**config.mk**
```make
export PLATFORM = ihp-sg13g2
export DESIGN_NAME = rtype_issue_unit
export DESIGN_NICKNAME = d
export VERILOG_FILES = /design/src/rtl/rtype_pkg.sv /design/src/rtl/rtype_fifo.sv /design/src/rtl/rtype_issue_unit.sv
export SDC_FILE = /design/constraint.sdc
export NUM_CORES = 1
export LEC_CHECK = 0
export BUFFER_PORTS_ARGS = -buffer_cell sg13g2_buf_4
export CAP_MARGIN = 20
export CORE_MARGIN = 22
export CORE_UTILIZATION = 40
export CTS_CLUSTER_SIZE = 8
export DETAILED_ROUTE_END_ITERATION = 16
export GPL_TIMING_DRIVEN = 0
export HOLD_SLACK_MARGIN = 0.06
export PLACE_DENSITY_LB_ADDON = 0.3
export SLEW_MARGIN = 20
export SYNTH_ARGS = -nofsm -noshare
export SYNTH_HDL_FRONTEND = slang
export SYNTH_SLANG_ARGS = --single-unit
export TNS_END_PERCENT = 5
```
**constraint.sdc**
```tcl
create_clock -name clk -period 2.55 [get_ports clk]
set_input_delay 0.3825 -clock clk [delete_from_list [all_inputs] [get_ports clk]]
set_output_delay 0.3825 -clock clk [all_outputs]
set_load 0.01 [all_outputs]
```
**src/rtl/rtype_pkg.sv**
```systemverilog
// Shared encodings, state type and helpers for the R-type issue path.
// Everything here is a constant or a pure function.
package rtype_pkg;

    localparam logic [5:0] OPCODE_R    = 6'b000000;

    localparam logic [5:0] FUNCT_SLL   = 6'd0;
    localparam logic [5:0] FUNCT_SRL   = 6'd2;
    localparam logic [5:0] FUNCT_SRA   = 6'd3;
    localparam logic [5:0] FUNCT_ADD   = 6'd32;
    localparam logic [5:0] FUNCT_ADDU  = 6'd33;
    localparam logic [5:0] FUNCT_SUB   = 6'd34;
    localparam logic [5:0] FUNCT_AND   = 6'd36;
    localparam logic [5:0] FUNCT_OR    = 6'd37;
    localparam logic [5:0] FUNCT_SLTU  = 6'd43;

    typedef enum logic [1:0] {
        IDLE  = 2'd0,
        ISSUE = 2'd1,
        WAIT  = 2'd2,
        DONE  = 2'd3
    } issue_state_t;

    function automatic logic [31:0] encode_rtype(
        input logic [4:0] rs,
        input logic [4:0] rt,
        input logic [4:0] rd,
        input logic [4:0] shamt,
        input logic [5:0] funct
    );
        return {OPCODE_R, rs, rt, rd, shamt, funct};
    endfunction

    function automatic logic is_legal_funct(input logic [5:0] funct);
        logic legal;
        case (funct)
            FUNCT_SLL, FUNCT_SRL, FUNCT_SRA,
            FUNCT_ADD, FUNCT_ADDU, FUNCT_SUB,
            FUNCT_AND, FUNCT_OR, FUNCT_SLTU: legal = 1'b1;
            default:                         legal = 1'b0;
        endcase
        return legal;
    endfunction

endpackage

```
**src/rtl/rtype_fifo.sv**
```systemverilog
// Word FIFO holding encoded instructions plus their rd field.
// Push is ignored when full, pop is ignored when empty.
module rtype_fifo #(
    parameter int DEPTH = 4
) (
    input  logic        clk,
    input  logic        rst,
    input  logic        push,
    input  logic [31:0] push_word,
    input  logic [4:0]  push_rd,
    input  logic        pop,
    output logic [31:0] pop_word,
    output logic [4:0]  pop_rd,
    output logic        full,
    output logic        empty
);

    localparam int AW = (DEPTH > 1) ? $clog2(DEPTH) : 1;

    logic [31:0]   word_mem [DEPTH];
    logic [4:0]    rd_mem   [DEPTH];
    logic [AW-1:0] wr_ptr_q, wr_ptr_d;
    logic [AW-1:0] rd_ptr_q, rd_ptr_d;
    logic [AW:0]   count_q, count_d;
    logic          do_push, do_pop;

    assign full     = (count_q == (AW+1)'(DEPTH));
    assign empty    = (count_q == '0);
    assign pop_word = word_mem[rd_ptr_q];
    assign pop_rd   = rd_mem[rd_ptr_q];

    // Power-of-two depth lets the pointers wrap by natural overflow.
    always_comb begin
        do_push  = push && !full;
        do_pop   = pop && !empty;
        wr_ptr_d = wr_ptr_q;
        rd_ptr_d = rd_ptr_q;
        count_d  = count_q;
        if (do_push) begin
            wr_ptr_d = wr_ptr_q + 1'b1;
        end
        if (do_pop) begin
            rd_ptr_d = rd_ptr_q + 1'b1;
        end
        if (do_push && !do_pop) begin
            count_d = count_q + 1'b1;
        end else if (do_pop && !do_push) begin
            count_d = count_q - 1'b1;
        end
    end

    always_ff @(posedge clk) begin
        if (rst) begin
            wr_ptr_q <= '0;
            rd_ptr_q <= '0;
            count_q  <= '0;
        end else begin
            wr_ptr_q <= wr_ptr_d;
            rd_ptr_q <= rd_ptr_d;
            count_q  <= count_d;
        end
    end

    always_ff @(posedge clk) begin
        if (do_push) begin
            word_mem[wr_ptr_q] <= push_word;
            rd_mem[wr_ptr_q]   <= push_rd;
        end
    end

endmodule

```
**src/rtl/rtype_issue_unit.sv**
```systemverilog
// Encodes R-type requests, queues them, issues one at a time to the core
// and returns the core result tagged with rd after EXEC_LAT cycles.
//
//   state | meaning
//   IDLE  | nothing in flight, waiting for a queued word
//   ISSUE | pop head, drive instr_out, load wait counter
//   WAIT  | count down EXEC_LAT, capture result at zero
//   DONE  | present res_valid, then issue next or idle
module rtype_issue_unit
    import rtype_pkg::*;
#(
    parameter int DEPTH    = 4,
    parameter int EXEC_LAT = 1
) (
    input  logic        clk,
    input  logic        rst,
    input  logic        in_valid,
    output logic        in_ready,
    input  logic [4:0]  in_rs,
    input  logic [4:0]  in_rt,
    input  logic [4:0]  in_rd,
    input  logic [4:0]  in_shamt,
    input  logic [5:0]  in_funct,
    output logic [31:0] instr_out,
    output logic        instr_valid,
    input  logic [31:0] core_result,
    output logic        res_valid,
    output logic [31:0] res_data,
    output logic [4:0]  res_rd,
    output logic        err_illegal,
    output logic [15:0] issue_count
);

    issue_state_t state_q, state_d;
    logic [31:0]  instr_out_q, instr_out_d;
    logic         instr_valid_q, instr_valid_d;
    logic         res_valid_q, res_valid_d;
    logic [31:0]  res_data_q, res_data_d;
    logic [4:0]   res_rd_q, res_rd_d;
    logic         err_illegal_q, err_illegal_d;
    logic [15:0]  issue_count_q, issue_count_d;
    logic [3:0]   wait_cnt_q, wait_cnt_d;
    logic [4:0]   flight_rd_q, flight_rd_d;

    logic         fifo_full, fifo_empty, fifo_push, fifo_pop;
    logic [31:0]  fifo_word;
    logic [4:0]   fifo_rd;
    logic         accept, funct_ok;

    assign in_ready = !fifo_full && !rst;
    assign accept   = in_valid && in_ready;
    assign funct_ok = is_legal_funct(in_funct);
    assign fifo_push = accept && funct_ok;

    rtype_fifo #(.DEPTH(DEPTH)) u_fifo (
        .clk       (clk),
        .rst       (rst),
        .push      (fifo_push),
        .push_word (encode_rtype(in_rs, in_rt, in_rd, in_shamt, in_funct)),
        .push_rd   (in_rd),
        .pop       (fifo_pop),
        .pop_word  (fifo_word),
        .pop_rd    (fifo_rd),
        .full      (fifo_full),
        .empty     (fifo_empty)
    );

    always_comb begin
        state_d       = state_q;
        instr_out_d   = instr_out_q;
        instr_valid_d = 1'b0;
        res_valid_d   = 1'b0;
        res_data_d    = res_data_q;
        res_rd_d      = res_rd_q;
        issue_count_d = issue_count_q;
        wait_cnt_d    = wait_cnt_q;
        flight_rd_d   = flight_rd_q;
        fifo_pop      = 1'b0;
        err_illegal_d = accept && !funct_ok;

        case (state_q)
            IDLE: begin
                if (!fifo_empty) begin
                    state_d = ISSUE;
                end
            end
            ISSUE: begin
                fifo_pop      = 1'b1;
                instr_out_d   = fifo_word;
                instr_valid_d = 1'b1;
                flight_rd_d   = fifo_rd;
                wait_cnt_d    = 4'(EXEC_LAT);
                issue_count_d = issue_count_q + 16'd1;
                state_d       = WAIT;
            end
            WAIT: begin
                if (wait_cnt_q == 4'd0) begin
                    res_data_d = core_result;
                    res_rd_d   = flight_rd_q;
                    state_d    = DONE;
                end else begin
                    wait_cnt_d = wait_cnt_q - 4'd1;
                end
            end
            DONE: begin
                res_valid_d = 1'b1;
                state_d     = fifo_empty ? IDLE : ISSUE;
            end
            default: state_d = IDLE;
        endcase
    end

    always_ff @(posedge clk) begin
        if (rst) begin
            state_q       <= IDLE;
            instr_out_q   <= '0;
            instr_valid_q <= 1'b0;
            res_valid_q   <= 1'b0;
            res_data_q    <= '0;
            res_rd_q      <= '0;
            err_illegal_q <= 1'b0;
            issue_count_q <= '0;
            wait_cnt_q    <= '0;
            flight_rd_q   <= '0;
        end else begin
            state_q       <= state_d;
            instr_out_q   <= instr_out_d;
            instr_valid_q <= instr_valid_d;
            res_valid_q   <= res_valid_d;
            res_data_q    <= res_data_d;
            res_rd_q      <= res_rd_d;
            err_illegal_q <= err_illegal_d;
            issue_count_q <= issue_count_d;
            wait_cnt_q    <= wait_cnt_d;
            flight_rd_q   <= flight_rd_d;
        end
    end

    assign instr_out   = instr_out_q;
    assign instr_valid = instr_valid_q;
    assign res_valid   = res_valid_q;
    assign res_data    = res_data_q;
    assign res_rd      = res_rd_q;
    assign err_illegal = err_illegal_q;
    assign issue_count = issue_count_q;

endmodule

```
==> run metrics, run 1 <==
Avg Inst Size Synth between 20 and 25 µm²; vias in the first global route 6501; depth of the CTS H-tree 5; Setup TNS 0 ns; Final setup viols 0; initial antenna violation count 0; buffer count from post-CTS setup fixing 0; Area contributors post-synth dfrbpq_1, mux2_1, nand2_1; period utilisation layout just under 80%; clk sinks between 150 and 200; CTS tree done; clk_skew around 0.0073 ns; Yosys Warn Count 2; Worst path max stage delay approximately 0.30 ns; WL final 33360 µm; logic gate share of total power between 5 and 6%; CP max stage cell buf_1; Metal4 wire length approximately 340 µm; Slew headroom between 80 and 90%; share of layout cells above drive strength 1 between 20% and 30%; CTS Buf Count slightly below 50; Yosys cell types 37; CP Max Fanout 8; GRT Total Usage roughly 7.4%; critical path, cell by cell nor2_1, a21oi_2, nand2_2, nor2_2, and3_1, buf_8, buf_1, buf_16, buf_1, mux2_1; clock network power share 36.5%; Max Root-Sink Buffers 3; io pins 150; Sw Pwr 1.196 mW; Clk pin slew, worst setup/hold paths roughly 0.03 ns; final antenna diode count 0; placer congestion estimate 0.5677; Fmax a little under 0.5 GHz; vias per cell between 5 and 6; Via Count 6199; DR iter-0 viols between 200 and 250; Power, Total between 7 and 8 mW; WL Metal2 ~18000 µm; Residual DRC 0; DR top layer Metal4; router iterations before antenna repair 4; sequential area share after synthesis 59.90%; post-synth top area cell dfrbpq_1; core area between 0.04 and 0.05 mm²; fin crit period around 2.0 ns; number of port buffers 141; initial core utilization about two fifths; Seq pwr share 57.9%; max-slew violations 0; CP Capture Type flop; critical path class reg2reg; internal power between 6 and 7 mW; CP top delay family buffers and inverters; grt ovf 0; Detailed Place HPWL between 20000 and 30000 µm; CTS root buf buf_8; mapped cell area around 0.016 mm²; tapcells inserted 0; worst-skew pair later-pin latency between 0.3 and 0.4 ns; antenna-violating nets left 0; Critical Path AT roughly 2.3 ns; nets about 1200; Rows 53; most used cell, CP buf_1; Max-Cap Viols 0; unrepaired setup endpoints after global routing no; Metal3 wire len ~15000 µm; largest net degree at the start of global routing 17; Min-Delay Path Class in2reg; first-pass GRT wire length between 40000 and 50000 µm; Worst Path Buf+Inv 4; final hold vios 0; Hold Buf Count CTS 0; post-cts repair resize count 0; Synth Flop Type dfrbpq_1; Worst-Margin Slew ~0.43 ns; max-fanout violation count 1; share of the synthesized area in the top cell type between 50% and 60%; Syn Inst Count ~720; fill cell count 2172; synth-to-layout area growth 32.98%; WP data required roughly 2.8 ns; post-synthesis register bit count between 150 and 200; most common cell in the netlist dfrbpq_1; failing checks fanout limit; Routed WL per cell between 20 and 30 µm; Die Width ~250 µm; Lkg Pwr around 1300 nW; top post-synthesis cells by count dfrbpq_1, nand2_1, mux2_1; sw frac 15.41%; PD cells around 360 mW/mm²; Chip Height between 200 and 250 µm; Startpoint Class flop; maximum vdd drop ~14000 µV; DIE AREA 0.06037 mm²; outcome complete, but fails checks
## stage by stage
step / worst slack, ns / area (µm²) / cells / util (%) / hold WS (ns)
2_1_floorplan: 1.086 / 17750 / 924 / - / 0.2548
3_3_place_gp: 0.8965 / 19800 / 1065 / 49.01 / 0.2646
3_5_place_dp: 0.1761 / 20100 / 1107 / 49.77 / 0.2681
4_1_cts: 0.4906 / 21640 / 1163 / 53.58 / 0.1459
5_1_grt: 0.3861 / 21640 / 1163 / 53.58 / 0.1374
6_report: 0.5238 / 21640 / 1163 / 53.58 / 0.1781
## registers in the layout, summed over array words and instances, names as in the netlist, 3 cells and up
name,count
instr_out,26
issue_count,16
res_data,32
res_rd,5
u_fifo.count_q,3
u_fifo.rd_mem,16
u_fifo.word_mem,88
wait_cnt_q,4
## layer usage
layer	global-route usage [%]	vias up
Metal4	0	0
Metal5	0	-
Metal2	18.33	2828
Metal3	11.90	45
Metal1	-	3326
## path summary, 6_finish.rpt
kind	from	end	slack (ns)	cells after the start
min reg2reg	u_fifo.word_mem[1][4]$_DFFE_PP_	u_fifo.word_mem[1][4]$_DFFE_PP_	0.27	1
min	core_result[27]	res_data[27]$_SDFFE_PP0P_	0.18	3
max	u_fifo.count_q[1]$_SDFFE_PP0P_	u_fifo.rd_mem[1][3]$_DFFE_PP_	0.52	10
max reg2reg	u_fifo.count_q[1]$_SDFFE_PP0P_	u_fifo.rd_mem[1][3]$_DFFE_PP_	0.52	10
## cells by family (layout without fill, tap and decap cells)
logic type / Yosys count / count (layout) / synth area share (%)
compound gates: 85 / 85 / 4.827
xor+xnor: 19 / 19 / 1.695
buf+inv: 63 / 302 / 4.950
flops: 199 / 199 / 59.90
mux: 126 / 126 / 17.35
other cells: 2 / 205 / 0.08919
simple gates: 227 / 227 / 11.19
## power by group through the flow
stage                     clock network (mW)  registers, mW  logic (mW)
after floorplan                            0           4.52       0.270
after global placement                     0           4.53       0.413
after detailed placement                   0           4.53       0.432
after CTS                               2.87           4.50       0.435
after global routing                    3.02           4.50       0.477
final                                   2.83           4.50       0.435
## worst reg2reg max path, stage by stage (launching register included)
cell,delay [ns]
dfrbpq_1,0.23
nor2_1,0.08
a21oi_2,0.11
nand2_2,0.10
nor2_2,0.15
and3_1,0.18
buf_8,0.08
buf_1,0.30
buf_16,0.17
buf_1,0.28
mux2_1,0.23
## cell type report
type                       instances  area (µm²)  area share (%)
sequential                       199        9749           45.05
inverter                           5       27.22          0.1258
buffer                            58       778.4           3.597
clock inverter                     7       38.10          0.1761
tie                              205        1488           6.875
multi-input combinational        457        5706           26.37
timing repair buffer             183        2351           10.87
clock buffer                      49        1504           6.950
## placed cells by master, fill, tap and decap left out, types with 12 or more instances in the layout
cell type / instances
xor2_1: 12
buf_1: 69
tiehi: 199
nor2_1: 27
buf_8: 43
dfrbpq_1: 199
mux2_1: 90
nand2_1: 141
inv_1: 12
buf_16: 20
nor2b_1: 13
buf_4: 143
mux4_1: 26
buf_2: 15
a21oi_1: 71
(Power assumes the default switching activity.)
==> run 2: changes to the inputs <==
- clock period: 2.55 -> 2 ns (I/O delays scaled with it)
==> run 2 against run 1 <==
  * The run still ends with fanout limit unresolved
  * Critical path depth down 3
  * Sequential share of layout area down 0.15 points
  * Clock skew about the same
  * Clock power up 27%
  * Non-clock buffer count up 4
==> run metrics, run 2 (synthesis results as in run 1) <==
Fmax 0.5316 GHz; buffer count from post-CTS setup fixing 0; Critical Path AT around 2.1 ns; Setup TNS 0 ns; router iterations before antenna repair 4; final hold slack about 0.096 ns; io pins 150; max-slew violations 0; non-filler cells, final 1167; placer congestion estimate roughly 0.57; number of port buffers roughly 140; Seq pwr share between 50% and 60%; maximum vdd drop between 15000 and 20000 µV; final hold vios 0; Die Width 245.7 µm; Power, Total 9.895 mW; max reg flops 88; max-fanout violation count 1; Final WS setup approximately 0.12 ns; WL final 33480 µm; cell total after placement 1107; DIE AREA just over 0.06 mm²; initial core utilization 40.30%; first-pass GRT wire length 49820 µm; Routed WL per cell 28.69 µm; core area ~0.040 mm²; vias per cell ~5.3; CTS Buf Count 49; Clk pin slew, worst setup/hold paths roughly 0.030 ns; Final setup viols 0; largest register by flop count u_fifo.word_mem; initial antenna violation count 0; WP data required between 2 and 2.5 ns; fin crit period 1.881 ns; critical path class reg2reg; outcome complete, but fails checks; unrepaired setup endpoints after global routing no; Min-Delay Path Class in2reg; Metal3 wire len between 15000 and 20000 µm; Chip Height approximately 250 µm; synth-to-layout area growth 33.41%; clk sinks ~200; depth of the CTS H-tree 5; clock network power share a little over a third; tapcells inserted 0; CP Max Fanout 8; CP Capture Type flop; Metal4 wire length roughly 390 µm; WL Metal2 17750 µm; DR iter-0 viols 206; Rows 53; Worst-Margin Slew between 0.4 and 0.5 ns; internal power ~8.4 mW; antenna-violating nets left 0; Startpoint Class flop; Detailed Place HPWL 26070 µm; PD cells about 460 mW/mm²; final antenna diode count 0; vias in the first global route ~6500; Slew headroom 82.93%; nets between 1000 and 1500; grt ovf 0; GRT Total Usage approximately 7.4%; Residual DRC 0; worst-skew pair later-pin latency between 0.3 and 0.4 ns; CTS root buf buf_8; CTS tree done; logic gate share of total power ~5.6%; clk_skew between 0.007 and 0.008 ns; failing checks fanout limit; worst slack, placed -0.2914 ns; period utilisation layout a little over nine tenths; Lkg Pwr roughly 1300 nW; share of layout cells above drive strength 1 between 20% and 30%; sw frac between 10% and 20%; Max Root-Sink Buffers 3; most frequent cells in the layout dfrbpq_1, tiehi, buf_4; largest net degree at the start of global routing 17; Max-Cap Viols 0; Sw Pwr between 1.5 and 2 mW; Via Count approximately 6200
[run 2: changes by cell type in the layout (fill, tap and decap cells not counted), sizes merged]
| cell | delta |
|---|---|
| dlygate4sd3 | +4 |
[run 2: worst max-delay path, stage by stage (launching register included)]
cell	delay [ns]
dfrbpq_1	0.17
buf_2	0.12
buf_1	0.37
buf_2	0.25
buf_1	0.38
mux4_1	0.35
nand2_1	0.05
a21oi_1	0.06
[run 2: timing repair]
item	CTS	global route
hold buffers	0	4
resized for setup	1	2
endpoints found under the setup margin	15	4
hold endpoints to repair	0	4
[run 2: final cells by class]
| type | count | area [µm²] |
|---|---|---|
| Fill cell | 2162 | 18680 |
| Sequential cell | 199 | 9749 |
| Multi-Input combinational cell | 457 | 5706 |
| Timing Repair Buffer | 187 | 2422 |
| Clock buffer | 49 | 1504 |
| Tie cell | 205 | 1488 |
| Buffer | 58 | 778.4 |
| Clock inverter | 7 | 38.10 |
| Inverter | 5 | 27.22 |
[run 2: layer usage]
layer,global-route usage [%],share of wire [%]
Metal3,11.90,46
Metal5,0,0
Metal2,18.33,53
Metal4,0,1.2
[run 2: power by group through the flow]
stage	clock network [mW]	registers, mW	logic (mW)
after floorplan	0	5.76	0.344
after global placement	0	5.78	0.527
after detailed placement	0	5.78	0.551
after CTS	3.66	5.73	0.555
after global routing	3.85	5.74	0.614
final	3.60	5.73	0.559
[run 2: path summary, 6_finish.rpt]
check	startpoint	end	slack (ns)	depth (start not counted)
max reg2reg	u_fifo.rd_ptr_q[0]$_SDFFE_PP0P_	instr_out[20]$_SDFFE_PP0P_	0.12	7
min reg2reg	u_fifo.word_mem[1][4]$_DFFE_PP_	u_fifo.word_mem[1][4]$_DFFE_PP_	0.27	1
max	u_fifo.rd_ptr_q[0]$_SDFFE_PP0P_	instr_out[20]$_SDFFE_PP0P_	0.12	7
min	core_result[27]	res_data[27]$_SDFFE_PP0P_	0.1	3
[run 2: through the flow]
step / utilization, % / area [µm²]
after floorplan: - / 17750
after global placement: 49.01 / 19800
after detailed placement: 49.77 / 20100
after CTS: 53.59 / 21640
after global routing: 53.76 / 21710
final: 53.76 / 21710
==> run 3: changes to the inputs <==
- CELL_PAD_IN_SITES_DETAIL_PLACEMENT: default -> 1
- CELL_PAD_IN_SITES_GLOBAL_PLACEMENT: default -> 2
==> run 3 against run 2 <==
  * The run still ends with fanout limit unresolved
  * Die area is the same
  * Global-route usage grew 0.36 points
  * Critical path depth is the same
  * Non-clock buffer count shrank 4
  * Final area shrank 0.29%
  * Via count shrank 1.2%
  * Highest routed layer is now Metal5
  * Critical endpoint is now instr_out[14]$_SDFFE_PP0P_
  * Fmax grew 1.4%
  * First-iteration DRC count shrank 6.8%
  * Worst hold slack gained 0.0024 ns
==> run metrics, run 3 (synthesis results as in run 1) <==
outcome complete, but fails checks; failing checks fanout limit; placer congestion estimate between 0.5 and 0.6; vias per cell approximately 5.3; Startpoint Class flop; tapcells inserted 0; share of layout cells above drive strength 1 between 20% and 30%; CTS root buf buf_8; Final Util between 50% and 60%; worst-skew pair later-pin latency ~0.37 ns; CTS Buf Count 49; Final setup viols 0; maximum vdd drop 7018 µV; WL final ~35000 µm; first-pass GRT wire length 52790 µm; Die Width approximately 250 µm; WL Metal2 18710 µm; RR Startpoint u_fifo.rd_ptr_q[0]$_SDFFE_PP0P_; sw frac 15.47%; max-slew violations 0; final antenna diode count 0; CTS tree done; CP Max Fanout 8; CP Capture Type flop; unrepaired setup endpoints after global routing no; final hold vios 0; Worst-Margin Slew ~0.46 ns; largest net degree at the start of global routing 17; Critical Path AT 2.10 ns; Metal3 usage 12.84%; largest register by flop count u_fifo.word_mem; Metal4 wire length around 310 µm; Seq pwr share 57.9%; Most Crowded Layer GR Metal2; max-fanout violation count 1; cell total after placement roughly 1100; Clk pin slew, worst setup/hold paths ~0.03 ns; internal power between 8 and 9 mW; core area slightly above 0.04 mm²; DIE AREA 0.06037 mm²; critical path, cell by cell buf_2, buf_1, buf_2, buf_1, mux4_1, nand2_1, a21oi_1; most frequent cells in the layout dfrbpq_1, tiehi, buf_4; GR Util Metal2 a little under a fifth; Metal4 usage less than 1%; Max-Cap Viols 0; initial antenna violation count 0; clock network power share 36.4%; Max Root-Sink Buffers 3; Residual DRC 0; fin crit period 1.855 ns; Slew headroom between 80% and 90%; initial core utilization between 40% and 50%; io pins 150; CP max stage cell buf_1; buffer count from post-CTS setup fixing 0; nets between 1000 and 1500; max reg flops 88; PD cells about 460 mW/mm²; critical path class reg2reg; Hold Path Origin core_result[24]; router iterations before antenna repair 4; Via Count 6168; vias in the first global route 6915; Metal3 wire len 16070 µm; Sw Pwr approximately 1.5 mW; CP top delay family buffers and inverters; crit path from u_fifo.rd_ptr_q[0]$_SDFFE_PP0P_; synth-to-layout area growth 33.02%; logic gate share of total power approximately 5.7%; Min-Delay Path Class in2reg; DR iter-0 viols 192; Routed WL per cell 30.18 µm; Detailed Place HPWL around 27000 µm; WP data required 2.24 ns; Rows 53; antenna-violating nets left 0; Chip Height approximately 250 µm; clk_skew roughly 0.009 ns; Worst Path Buf+Inv 4; GRT Total Usage under 10%; Lkg Pwr roughly 1200 nW; clk sinks between 150 and 200; period utilisation layout roughly 90%; Fmax ~0.54 GHz; grt ovf 0; non-filler cells, final 1163; Worst path max stage delay roughly 0.4 ns; number of port buffers 141; depth of the CTS H-tree 5
==> run 3: changes by cell type in the layout (fill, tap and decap cells not counted), sizes merged <==
cell,before,now
dlygate4sd3,4,0
==> run 3: final cells by class <==
cell class	count	area, µm²
clock buffer	49	1504
buffer	58	778.4
inverter	5	27.22
multi-input combinational	457	5706
sequential	199	9749
fill	2531	18740
timing repair buffer	183	2359
tie	205	1488
clock inverter	7	38.10
==> run 3: through the flow <==
step / instance area, µm² / setup TNS [ns] / setup slack [ns] / total power [mW] / hold slack, ns
2_1_floorplan: 17750 / 0 / 0.6184 / 6.107 / 0.2548
3_3_place_gp: 19800 / 0 / 0.4380 / 6.310 / 0.2659
3_5_place_dp: 20100 / -3.870 / -0.2652 / 6.343 / 0.2730
4_1_cts: 21640 / 0 / 0.04323 / 9.960 / 0.06998
5_1_grt: 21650 / 0 / 0.008897 / 10.18 / 0.06060
6_report: 21650 / 0 / 0.1453 / 9.901 / 0.09854
==> run 3: worst min-delay path, stage by stage <==
cell     delay, ns
buf_4         0.06
nand2_1       0.03
a21oi_1       0.05
==> run 3: worst paths after layout <==
kind	endpoint	slack, ns	cells past startpoint
worst max register to register	instr_out[14]$_SDFFE_PP0P_	0.15	7
worst min register to register	u_fifo.word_mem[3][4]$_DFFE_PP_	0.28	1
worst min-delay path	res_data[24]$_SDFFE_PP0P_	0.1	3
worst max-delay path	instr_out[14]$_SDFFE_PP0P_	0.15	7
==> run 3: timing repair <==
item | in CTS | in global routing
setup endpoints to repair | 16 | 25
hold buffers | 0 | 0
gates resized for setup | 1 | 3
==> run 3: metal layers <==
| layer | part of all wire (%) | vias to the layer above |
|---|---|---|
| Metal2 | 53 | 2807 |
| Metal5 | 0.0057 | - |
| Metal1 | - | 3326 |
| Metal4 | 0.88 | 2 |
| Metal3 | 46 | 33 |
==> run 3: power by group through the flow <==
stage / combinational (mW) / clock (mW) / sequential, mW
4_1_cts: 0.565 / 3.66 / 5.73
2_1_floorplan: 0.344 / 0 / 5.76
3_5_place_dp: 0.559 / 0 / 5.78
3_3_place_gp: 0.532 / 0 / 5.78
6_report: 0.562 / 3.60 / 5.73
5_1_grt: 0.621 / 3.81 / 5.75
